==> config.mk <==
export PLATFORM = asap7
export DESIGN_NAME = cpu_clk_ctrl_flat
export DESIGN_NICKNAME = d
export VERILOG_FILES = /design/src/rtl/cpu_clk_ctrl_if.sv /design/src/rtl/cpu_clk_ctrl.sv /design/src/flat_wrapper.sv
export SDC_FILE = /design/constraint.sdc
export NUM_CORES = 1
export LEC_CHECK = 0
export BUFFER_PORTS_ARGS = -buffer_cell BUFx2_ASAP7_75t_R
export CAP_MARGIN = 20
export CORE_MARGIN = 1
export CORE_UTILIZATION = 56
export CORNER = BC
export CTS_BUF_LIST = BUFx16f_ASAP7_75t_R
export DETAILED_ROUTE_END_ITERATION = 16
export GPL_TIMING_DRIVEN = 0
export PLACE_DENSITY = 0.89
export RECOVER_POWER = 50
export SLEW_MARGIN = 20
export SYNTH_ARGS = -nofsm -noshare
export SYNTH_HDL_FRONTEND = slang
export SYNTH_SLANG_ARGS = --single-unit
==> constraint.sdc <==
# times in ps, capacitances in fF
create_clock -name clk -period 360 [get_ports clk]
set_clock_uncertainty 5 [all_clocks]
set_input_delay 108 -clock clk [delete_from_list [all_inputs] [get_ports clk]]
set_output_delay 108 -clock clk [all_outputs]
set_load 5 [all_outputs]
==> src/rtl/cpu_clk_ctrl_if.sv <==
// Board-side control and strobe bundle for cpu_clk_ctrl.
// master: board/platform driving mode and button; slave: the clock controller.
interface cpu_clk_ctrl_if #(
  parameter int unsigned CNT_W = 16
);
  logic [1:0]       mode;
  logic             step_btn;
  logic [CNT_W-1:0] run_count;
  logic             cpu_en;
  logic             mem_en;
  logic             busy;
  logic             done;
  logic [31:0]      cycle_cnt;

  modport master (
    output mode, step_btn, run_count,
    input  cpu_en, mem_en, busy, done, cycle_cnt
  );

  modport slave (
    input  mode, step_btn, run_count,
    output cpu_en, mem_en, busy, done, cycle_cnt
  );
endinterface

==> src/rtl/cpu_clk_ctrl.sv <==
// CPU/data-memory clock-enable generator with run/halt/step/run-N modes and a debounced step button.
// Optional issued-instruction counter on cycle_cnt: define CPU_CLK_CTRL_CYCLE_CNT_EN.
module cpu_clk_ctrl #(
  parameter int unsigned DIV        = 4,
  parameter int unsigned MEM_PHASE  = 2,
  parameter int unsigned DEB_CYCLES = 16,
  parameter int unsigned CNT_W      = 16
) (
  input  logic          clk,
  input  logic          reset,
  cpu_clk_ctrl_if.slave bus
);

  localparam int unsigned DEB_W = (DEB_CYCLES > 1) ? $clog2(DEB_CYCLES) : 1;

  if (DIV < 2 || DIV > 255 || MEM_PHASE < 1 || MEM_PHASE > DIV - 1 || DEB_CYCLES < 1) begin : g_bad_params
    $fatal(1, "cpu_clk_ctrl: illegal DIV/MEM_PHASE/DEB_CYCLES");
  end

  typedef enum logic [1:0] {MODE_HALT, MODE_RUN, MODE_STEP, MODE_RUN_N} mode_e;
  typedef enum logic [2:0] {IDLE, RUN, STEP, COUNT, DONE} state_e;

  mode_e            mode;
  state_e           state_q, state_d;
  logic [7:0]       phase_q;
  logic [CNT_W-1:0] remaining_q;
  logic             sync1_q, sync2_q, deb_level_q, deb_prev_q;
  logic [DEB_W-1:0] deb_cnt_q;
  logic             step_req, busy, period_end, cpu_en, mem_en;

  assign mode = mode_e'(bus.mode);

  // Level flips only after DEB_CYCLES consecutive samples that disagree with it.
  always_ff @(posedge clk) begin
    if (reset) begin
      sync1_q     <= 1'b0;
      sync2_q     <= 1'b0;
      deb_level_q <= 1'b0;
      deb_prev_q  <= 1'b0;
      deb_cnt_q   <= '0;
    end else begin
      sync1_q    <= bus.step_btn;
      sync2_q    <= sync1_q;
      deb_prev_q <= deb_level_q;
      if (sync2_q == deb_level_q) begin
        deb_cnt_q <= '0;
      end else if (deb_cnt_q == DEB_W'(DEB_CYCLES - 1)) begin
        deb_level_q <= sync2_q;
        deb_cnt_q   <= '0;
      end else begin
        deb_cnt_q <= deb_cnt_q + DEB_W'(1);
      end
    end
  end

  assign step_req   = deb_level_q & ~deb_prev_q;
  assign busy       = (state_q == RUN) || (state_q == STEP) || (state_q == COUNT);
  assign period_end = busy && (phase_q == 8'(DIV - 1));
  assign cpu_en     = busy && (phase_q == 8'd0);
  assign mem_en     = busy && (phase_q == 8'(MEM_PHASE));

  always_comb begin
    state_d = state_q;
    unique case (state_q)
      IDLE: begin
        if (mode == MODE_RUN)                   state_d = RUN;
        else if (mode == MODE_STEP && step_req) state_d = STEP;
        else if (mode == MODE_RUN_N)            state_d = (bus.run_count != '0) ? COUNT : DONE;
      end
      RUN:   if (period_end && mode != MODE_RUN) state_d = IDLE;
      STEP:  if (period_end) state_d = IDLE;
      COUNT: begin
        if (period_end) begin
          if (mode != MODE_RUN_N)        state_d = IDLE;
          else if (remaining_q == '0)    state_d = DONE;
        end
      end
      DONE:    if (mode != MODE_RUN_N) state_d = IDLE;
      default: state_d = IDLE;
    endcase
  end

  always_ff @(posedge clk) begin
    if (reset) begin
      state_q     <= IDLE;
      phase_q     <= '0;
      remaining_q <= '0;
    end else begin
      state_q <= state_d;
      phase_q <= (busy && !period_end) ? phase_q + 8'd1 : 8'd0;
      if (state_q == IDLE && state_d == COUNT) remaining_q <= bus.run_count;
      else if (state_q == COUNT && cpu_en)     remaining_q <= remaining_q - CNT_W'(1);
    end
  end

  assign bus.cpu_en = cpu_en;
  assign bus.mem_en = mem_en;
  assign bus.busy   = busy;
  assign bus.done   = (state_q == DONE);

`ifdef CPU_CLK_CTRL_CYCLE_CNT_EN
  logic [31:0] cycle_cnt_q;

  always_ff @(posedge clk) begin
    if (reset)       cycle_cnt_q <= '0;
    else if (cpu_en) cycle_cnt_q <= cycle_cnt_q + 32'd1;
  end

  assign bus.cycle_cnt = cycle_cnt_q;
`else
  assign bus.cycle_cnt = '0;
`endif

endmodule
==> src/flat_wrapper.sv <==
// flat-port wrapper written by rule: the top's interface ports become plain ports
module cpu_clk_ctrl_flat 
#(
  parameter int unsigned DIV        = 4,
  parameter int unsigned MEM_PHASE  = 2,
  parameter int unsigned DEB_CYCLES = 16,
  parameter int unsigned CNT_W      = 16
)
  (clk, reset, bus_mode, bus_step_btn, bus_run_count, bus_cpu_en, bus_mem_en, bus_busy, bus_done, bus_cycle_cnt);
  cpu_clk_ctrl_if #(.CNT_W(CNT_W)) bus_i ();
  input  logic clk;
  input  logic reset;
  input wire logic [$bits(bus_i.mode)-1:0] bus_mode;
  input wire logic [$bits(bus_i.step_btn)-1:0] bus_step_btn;
  input wire logic [$bits(bus_i.run_count)-1:0] bus_run_count;
  output wire logic [$bits(bus_i.cpu_en)-1:0] bus_cpu_en;
  output wire logic [$bits(bus_i.mem_en)-1:0] bus_mem_en;
  output wire logic [$bits(bus_i.busy)-1:0] bus_busy;
  output wire logic [$bits(bus_i.done)-1:0] bus_done;
  output wire logic [$bits(bus_i.cycle_cnt)-1:0] bus_cycle_cnt;
  assign bus_i.mode = bus_mode;
  assign bus_i.step_btn = bus_step_btn;
  assign bus_i.run_count = bus_run_count;
  assign bus_cpu_en = bus_i.cpu_en;
  assign bus_mem_en = bus_i.mem_en;
  assign bus_busy = bus_i.busy;
  assign bus_done = bus_i.done;
  assign bus_cycle_cnt = bus_i.cycle_cnt;
  cpu_clk_ctrl #(.DIV(DIV), .MEM_PHASE(MEM_PHASE), .DEB_CYCLES(DEB_CYCLES), .CNT_W(CNT_W)) u_core (.clk(clk), .reset(reset), .bus(bus_i));
endmodule
==> run summary, run 1 <==
largest net degree at the start of global routing: 12
Setup-failing EPs final: 0
switching share of power: 30.4%
Hold-fix buffers, CTS: 0
DRT antenna net count: 0
I/O Pins: 57
area of the multi-input gates: 20.9 sq um
share of cells above drive strength 1: 43.9%
crit end category: primary output
Setup Crit Path Kind: reg2out
port bufs: 23
Die X: 10.0 um
Critical R2R Launch: u_core.remaining_q[10]
CP Data Required Time: 247 ps
vias in the first global route: 2572
status: finished clean
sequential power share: 32.3%
Reg2Reg Depth: 6
Initial DRT Pass Iterations: 3
Hold Crit Start: u_core.sync1_q
first-pass GRT wire length: 1170 um
critical path's largest stage delay: 46 ps
Fmax: 3.02 GHz
Tot GR Track Use: 9.25%
Slew @ Worst Pin: 55.1 ps
Ant. Diodes: 0
setup TNS: 0 ps
std cell rows: 29
Post-DP Area: 40.6 sq um
clock power share: 35.7%
RSZ-0062 raised after global routing: false
reg-to-reg slack, setup: 117 ps
reg-to-reg endpoint: u_core.remaining_q[11]
average cell area after synthesis: 0.123 sq um
Hold Path Depth: 1
Max Transition Viols Final: 0
H-tree depth: 2
Die H: 10.0 um
number of buffers created by CTS: 5
Net Sw Power: 167 uW
final WL: 732 um
final hold violation count: 0
min cycle time layout: 331 ps
Tightest Hold Check Type: reg2reg
area added between synthesis and finish: 17.9%
HPWL after DPL: 544 um
post-CTS sizing: 0
synth warn: 1
Power Internal: 383 uW
drt initial violations: 66
Longest Clk Path Bufs: 2
Die Area: 100 sq um
Gate power share: 32.0%
post-CTS setup buffer count: 0
global route total overflow: 0
Initial Util: 57.8%
Leak: 29.4 nW
Max-Slew Margin vs Limit: 82.8%
Peak VDD IR: 4320 uV
Main synth FF type: DFFHQNx1
critical path arrival: 218 ps
Worst-Skew Late Latency: 32 ps
Cell Chain, Critical Path: AND4x1 -> AND3x1 -> BUFx2 -> BUFx2 -> AND4x1 -> BUFx2
vias: 2775
Fillers: 330
power per cell area: 13000 mW/mm^2
Slowest cell on crit path: DFFHQNx1
Final nets: 375
Synth Cell Area: 35.9 sq um
crit-path max FO: 10
Clock Pin Slew Worst Setup and Hold Paths: 9 ps
startpoint types: register
synth unique cells: 37
cell area after layout: 42.3 sq um
WL/cell: 1.77 um
Core ar.: 62.2 sq um
FFs w/ async S/R, synth: 0%
max-cap check violation count: 0
GP Congestion: 0.567
hold endpoint: u_core.sync2_q
period utilization: 92.0%
clock net sink count: 35
Worst path most repeated cell: BUFx2
# DRC: 0
post-synthesis sequential area ratio: 28.4%
#FFs+latches synth: 35
Cells after Synth: 293
clk root buf: BUFx16f
vias per inst: 6.72
CTS tree: built
Reg area: 10.2 sq um
sequential cells by signal (all words and copies together) (netlist names):
register            flops
u_core.remaining_q     16
u_core.phase_q          8
u_core.deb_cnt_q        4
u_core.state_q          3
u_core.deb_level_q      1
u_core.deb_prev_q       1
u_core.sync1_q          1
u_core.sync2_q          1
synth_stat cells, types with 4 or more instances:
master    instances  area (sq um)
BUFx2            40          2.92
DFFHQNx1         35          10.2
AND3x1           25          2.19
AND2x2           24          2.10
AND4x1           16          1.63
NAND2x1          16          1.40
OA211x2          16          1.87
INVx1            15         0.656
AO21x1           10         0.875
NOR2x1           10         0.875
XNOR2x2           9          1.44
AND5x1            7         0.816
OA21x2            7         0.714
NOR3x1            6         0.962
XOR2x2            6         0.962
BUFx6f            5         0.729
OR2x2             5         0.437
OR3x1             5         0.437
AOI21x1           4         0.467
OR4x1             4         0.408
how the worst max path moves through the flow:
| stage | startpoint | to | slack, ps | cells after the start |
|---|---|---|---|---|
| 3_3_place_gp | bus_run_count[13] | u_core.remaining_q[11] | 37 | 8 |
| 6_report | u_core.phase_q[4] | bus_mem_en | 29 | 6 |
| 5_1_grt | u_core.phase_q[4] | bus_mem_en | 21 | 6 |
| 3_5_place_dp | bus_run_count[13] | u_core.remaining_q[11] | 37 | 8 |
| 2_1_floorplan | bus_run_count[13] | u_core.remaining_q[11] | 64 | 7 |
| 4_1_cts | u_core.phase_q[4] | bus_mem_en | 29 | 6 |
layer usage:
layer  track usage [%]  vias up  wire [um]
M7                   0        -          0
M6                   0        0          0
M5                3.77        0         36
M4                3.04       44         83
M3                18.0      196        352
M2                20.2     1434        259
M1                   -     1101          -
cell usage in the layout (no fill, tap or decap), types with 6 or more instances in the layout:
| cell | count |
|---|---|
| AND2x2 | 24 |
| AND5x1 | 7 |
| DFFHQNx1 | 35 |
| TIELOx1 | 32 |
| NOR2x1 | 10 |
| OA21x2 | 7 |
| BUFx2 | 64 |
| OA211x2 | 16 |
| NAND2x1 | 16 |
| XOR2x2 | 6 |
| INVx1 | 16 |
| AND4x1 | 17 |
| AND3x1 | 25 |
| XNOR2x2 | 9 |
| NOR3x1 | 6 |
| AO21x1 | 10 |
cells by family after synthesis:
group	synth area share [%]
other	0.122
buffers and inverters	13.3
and+or+nand+nor	34.1
DFF	28.4
xor gates and xnor gates	6.70
AOI/OAI and AO/OA	17.4
worst max-delay path: cells and delay by family, from the launching register on:
family        cells  cell delay (ps)
flops             1               46
simple gates      3               69
buf+inv           3               70
power groups by stage:
| stage | Sequential [mW] | Clock [mW] | Combinational (mW) |
|---|---|---|---|
| floorplan | 0.179 | 0 | 0.155 |
| global placement | 0.180 | 0 | 0.173 |
| detailed placement | 0.181 | 0 | 0.174 |
| CTS | 0.178 | 0.196 | 0.175 |
| global route | 0.178 | 0.202 | 0.182 |
| finish | 0.178 | 0.196 | 0.176 |
metrics by stage:
| stage | std cells | hold WS (ps) | power (mW) | utilization (%) | setup slack, ps |
|---|---|---|---|---|---|
| after floorplan | 324 | 27.6 | 0.334 | - | 63.9 |
| after global placement | 405 | 27.9 | 0.353 | 65.4 | 37.2 |
| after detailed placement | 405 | 27.8 | 0.354 | 65.4 | 36.9 |
| after CTS | 413 | 28.1 | 0.549 | 68.2 | 28.8 |
| after global routing | 413 | 30.1 | 0.561 | 68.1 | 20.8 |
| final | 413 | 28.4 | 0.550 | 68.1 | 28.7 |
layout make-up:
cell class / count / area share [%]
plain buffers: 48 / 9.54
clock buffers: 5 / 3.79
clock inverters: 3 / 0.448
inverters: 15 / 1.55
multi-input cells: 194 / 49.3
flip-flops and latches: 35 / 24.1
well taps: 58 / 4.00
tie cells: 32 / 3.31
repair buffers: 23 / 3.96
No activity file was read; power rests on OpenSTA's default activity.
==> run 2, diff against run 1 <==
Settings changed: GPL_TIMING_DRIVEN 0 to default.
==> run summary, run 2 (synthesized netlist as in run 1, its figures left out) <==
setup TNS: 0 ps (unchanged)
crit end category: register (was primary output)
final WL: 662 um (was 732 um)
Largest regs: u_core.remaining_q x16, u_core.phase_q x8, u_core.deb_cnt_q x4 (unchanged)
largest net degree at the start of global routing: 26 (was 12)
WHS: 28.1 ps (was 28.4 ps)
Ant. Diodes: 0 (unchanged)
Peak VDD IR: 4460 uV (was 4320 uV)
RSZ-0062 raised after global routing: false (unchanged)
drt initial violations: 89 (was 66)
Longest Clk Path Bufs: 2 (unchanged)
I/O Pins: 57 (unchanged)
number of buffers created by CTS: 5 (unchanged)
Setup-failing EPs final: 0 (unchanged)
Die H: 10.0 um (unchanged)
max reg flops: 16 (unchanged)
power per cell area: 13700 mW/mm^2 (was 13000 mW/mm^2)
status: finished clean (unchanged)
Tightest Hold Check Type: reg2reg (unchanged)
Hold-fix buffers, CTS: 0 (unchanged)
max-cap check violation count: 0 (unchanged)
CP Data Required Time: 373 ps (was 247 ps)
Fmax: 3.21 GHz (was 3.02 GHz)
WL/cell: 1.80 um (was 1.77 um)
post-CTS sizing: 0 (unchanged)
clock net sink count: 35 (unchanged)
commonest non-fill, non-tap cell in the layout: DFFHQNx1 (was BUFx2)
H-tree depth: 2 (unchanged)
vias per inst: 7.02 (was 6.72)
period utilization: 86.5% (was 92.0%)
Final nets: 331 (was 375)
Max-Slew Margin vs Limit: 56.0% (was 82.8%)
post-CTS setup buffer count: 0 (unchanged)
port bufs: 24 (was 23)
# DRC: 0 (unchanged)
Tot GR Track Use: 8.09% (was 9.25%)
Initial DRT Pass Iterations: 4 (was 3)
area added between synthesis and finish: 7.31% (was 17.9%)
first-pass GRT wire length: 1050 um (was 1170 um)
clk root buf: BUFx16f (unchanged)
Setup Crit Path Kind: in2reg (was reg2out)
most frequent cells in the layout: DFFHQNx1, TIELOx1, BUFx2 (was BUFx2, DFFHQNx1, TIELOx1)
Initial Util: 57.8% (unchanged)
Worst-Skew Late Latency: 32 ps (about the same)
GP Congestion: 0.559 (was 0.567)
Clock Pin Slew Worst Setup and Hold Paths: 7 ps (was 9 ps)
vias: 2585 (was 2775)
startpoint types: input pin (was register)
global route total overflow: 0 (unchanged)
std cell rows: 29 (unchanged)
DRT antenna net count: 0 (unchanged)
vias in the first global route: 2394 (was 2572)
min cycle time layout: 312 ps (was 331 ps)
CTS tree: built (unchanged)
crit-path max FO: 25 (was 10)
critical path arrival: 324 ps (was 218 ps)
Core ar.: 62.2 sq um (unchanged)
share of cells above drive strength 1: 36.1% (was 43.9%)
Die Area: 100 sq um (unchanged)
Leak: 25.5 nW (was 29.4 nW)
HPWL after DPL: 496 um (was 544 um)
Max Transition Viols Final: 0 (unchanged)
Biggest register: u_core.remaining_q (unchanged)
Slew @ Worst Pin: 141 ps (was 55.1 ps)
Die X: 10.0 um (unchanged)
overall power: 526 uW (was 550 uW)
final hold violation count: 0 (unchanged)
[run 2: cell type report]
| cell class | instances | area (sq um) |
|---|---|---|
| multi-input combinational | 194 | 20.9 |
| fill | 331 | 23.6 |
| tap | 58 | 1.69 |
| timing repair buffer | 27 | 1.98 |
| clock inverter | 2 | 0.117 |
| sequential | 35 | 10.2 |
| inverter | 15 | 0.656 |
| clock buffer | 5 | 1.60 |
| tie | 32 | 1.40 |
[run 2: worst max-delay path, stage by stage]
cell      delay (ps)
BUFx2             12
OR4x2             33
OR5x1             36
AND4x1            63
OA211x2           59
AOI211x1          11
[run 2: path summary, 6_finish.rpt]
| check | start | endpoint | slack [ps] | cells past startpoint |
|---|---|---|---|---|
| max | bus_run_count[13] | u_core.remaining_q[6] | 48 | 6 |
| min | u_core.sync1_q | u_core.sync2_q | 28 | 1 |
| max reg2reg | u_core.state_q[2] | u_core.remaining_q[11] | 98 | 4 |
| min reg2reg | u_core.sync1_q | u_core.sync2_q | 28 | 1 |
[run 2: per-layer routing]
metal	GRT usage, %	vias up	wire (um)
M4	3.16	46	73
M1	-	1012	-
M3	15.4	187	310
M2	17.4	1340	238
M5	3.56	0	40
M7	0	-	0
M6	0	0	0
[run 2: report_power, final]
group          switching, mW  internal, mW  total, mW
combinational         0.0808        0.0742      0.155
sequential            0.0156         0.164      0.180
clock                 0.0629         0.128      0.191
total                  0.159         0.366      0.526
[run 2: metrics by stage]
step / utilization, % / std cells / instance area (sq um) / setup slack (ps)
5_1_grt: 62.0 / 368 / 38.5 / 40.9
3_3_place_gp: 59.3 / 361 / 36.8 / 33.8
4_1_cts: 62.0 / 368 / 38.6 / 62.0
2_1_floorplan: - / 324 / 37.3 / 63.9
3_5_place_dp: 59.3 / 361 / 36.8 / 31.8
6_report: 62.0 / 368 / 38.5 / 48.4
==> run 3, diff against run 2 <==
Clock period 360 ps to 363 ps, I/O delays scaled along.
==> run summary, run 3 (synthesized netlist as in run 1, its figures left out) <==
Initial DRT Pass Iterations: 4 (unchanged)
switching share of power: 29.6% (was 30.3%)
most frequent cells in the layout: DFFHQNx1, TIELOx1, BUFx2 (unchanged)
post-CTS sizing: 0 (unchanged)
crit-path max FO: 25 (unchanged)
startpoint types: input pin (unchanged)
Fmax: 3.18 GHz
# DRC: 0 (unchanged)
std cell rows: 29 (unchanged)
number of buffers created by CTS: 5 (unchanged)
vias per inst: 7.17 (was 7.02)
vias in the first global route: 2505 (was 2394)
min cycle time layout: 314 ps
area added between synthesis and finish: 8.16% (was 7.31%)
worst path buffer plus inverter count: 1 (unchanged)
Fillers: 348 (was 331)
clock power share: 39.5% (was 36.3%)
max reg flops: 16 (unchanged)
critical path arrival: 327 ps (was 324 ps)
Die H: 10.0 um (unchanged)
Die Area: 100 sq um (unchanged)
first-pass GRT wire length: 1100 um (was 1050 um)
Largest delay share family, worst path: simple AND/OR/NAND/NOR gates (unchanged)
DP Worst Slack: 32.2 ps (was 31.8 ps)
drt initial violations: 64 (was 89)
Tightest Hold Check Type: reg2reg (unchanged)
WL/cell: 1.87 um (was 1.80 um)
Worst path depth: 6 (unchanged)
Reg area: 10.2 sq um (unchanged)
GP Congestion: 0.556 (was 0.559)
Hold-fix buffers, CTS: 0 (unchanged)
Tot GR Track Use: 8.53% (was 8.09%)
M2 Track Usage GR: 17.7% (was 17.4%)
Max-Slew Margin vs Limit: 54.4% (was 56.0%)
Setup Crit Path Kind: in2reg (unchanged)
period utilization: 86.5%
cell area after layout: 38.8 sq um (was 38.5 sq um)
Gate power share: 28.1% (was 29.5%)
Biggest register: u_core.remaining_q (unchanged)
Peak VDD IR: 3490 uV (was 4460 uV)
Worst-Skew Late Latency: 32 ps (about the same)
GR Util M3: 17.3% (was 15.4%)
Clock Pin Slew Worst Setup and Hold Paths: 8 ps (was 7 ps)
Post-DP Area: 36.8 sq um (unchanged)
Hold Path Depth: 1 (unchanged)
wire length on M4: 80 um (was 73 um)
Initial Util: 57.8% (unchanged)
post-CTS setup buffer count: 0 (unchanged)
largest net degree at the start of global routing: 26 (unchanged)
Reg2Reg Depth: 4 (unchanged)
power per cell area: 14200 mW/mm^2 (was 13700 mW/mm^2)
crit end category: register (unchanged)
Final Non-Filler Cells: 369 (was 368)
Setup-failing EPs final: 0 (unchanged)
share of cells above drive strength 1: 36.0% (was 36.1%)
final core utilization: 62.5% (was 62.0%)
Longest Clk Path Bufs: 2 (unchanged)
overall power: 551 uW (was 526 uW)
final hold violation count: 0 (unchanged)
clk root buf: BUFx16f (unchanged)
Largest regs: u_core.remaining_q x16, u_core.phase_q x8, u_core.deb_cnt_q x4 (unchanged)
global route total overflow: 0 (unchanged)
Power Internal: 388 uW (was 366 uW)
Net Sw Power: 163 uW (was 159 uW)
clock net sink count: 35 (unchanged)
Placed Cells incl. Taps: 361 (unchanged)
DRT antenna net count: 0 (unchanged)
commonest non-fill, non-tap cell in the layout: DFFHQNx1 (unchanged)
Leak: 25.8 nW (was 25.5 nW)
HPWL after DPL: 513 um (was 496 um)
final WL: 691 um (was 662 um)
setup TNS: 0 ps (unchanged)
RSZ-0062 raised after global routing: false (unchanged)
max-cap check violation count: 0 (unchanged)
WHS: 28.2 ps (was 28.1 ps)
Slowest cell on crit path: AND4x1 (unchanged)
Max Transition Viols Final: 0 (unchanged)
M2 wire length: 234 um (was 238 um)
area of the multi-input gates: 20.9 sq um (unchanged)
Final nets: 331 (unchanged)
setup ws final: 48.9 ps (was 48.4 ps)
port bufs: 24 (unchanged)
status: finished clean (unchanged)
Slew @ Worst Pin: 146 ps (was 141 ps)
H-tree depth: 2 (unchanged)
Die X: 10.0 um (unchanged)
sequential power share: 32.4% (was 34.2%)
I/O Pins: 57 (unchanged)
CTS tree: built (unchanged)
Core ar.: 62.2 sq um (unchanged)
GR Util M4: 2.83% (was 3.16%)
Cell Chain, Critical Path: BUFx2 -> OR4x2 -> OR5x1 -> AND4x1 -> OA211x2 -> AOI211x1 (unchanged)
vias: 2644 (was 2585)
DR WL M3: 341 um (was 310 um)
CP Data Required Time: 376 ps (was 373 ps)
Top Usage Layer GRT: M2 (unchanged)
reg-to-reg slack, setup: 100 ps (was 98 ps)
Ant. Diodes: 0 (unchanged)
critical path's largest stage delay: 62 ps (was 63 ps)
==> run 3: cell types whose count changed in the layout (fill, tap and decap cells not counted) <==
cell / delta
INVx2: -1
INVx1: +1
BUFx16f: +1
==> run 3: metal layers <==
metal,vias to the layer above,part of all wire (%)
M2,1379,34
M1,1013,-
M6,0,0
M7,-,0
M3,206,49
M4,46,12
M5,0,5.1
==> run 3: power groups by stage <==
stage | Clock [mW] | Combinational [mW] | Sequential [mW]
final | 0.217 | 0.155 | 0.179
after global routing | 0.222 | 0.160 | 0.179
after CTS | 0.218 | 0.153 | 0.179
after detailed placement | 0 | 0.152 | 0.182
after global placement | 0 | 0.151 | 0.181
after floorplan | 0 | 0.154 | 0.178
==> run 3: layout make-up <==
cell class	instances	area share [%]
Clock buffer	6	4.96
Inverter	15	1.69
Tie cell	32	3.60
Multi-Input combinational cell	194	53.7
Sequential cell	35	26.3
Clock inverter	2	0.263
Timing Repair Buffer	27	5.11
Tap cell	58	4.36
==> run 3: path summary, 6_finish.rpt <==
path                     start                      to
min reg2reg     u_core.sync1_q          u_core.sync2_q
max reg2reg  u_core.state_q[2]  u_core.remaining_q[11]
max          bus_run_count[13]   u_core.remaining_q[6]
min             u_core.sync1_q          u_core.sync2_q
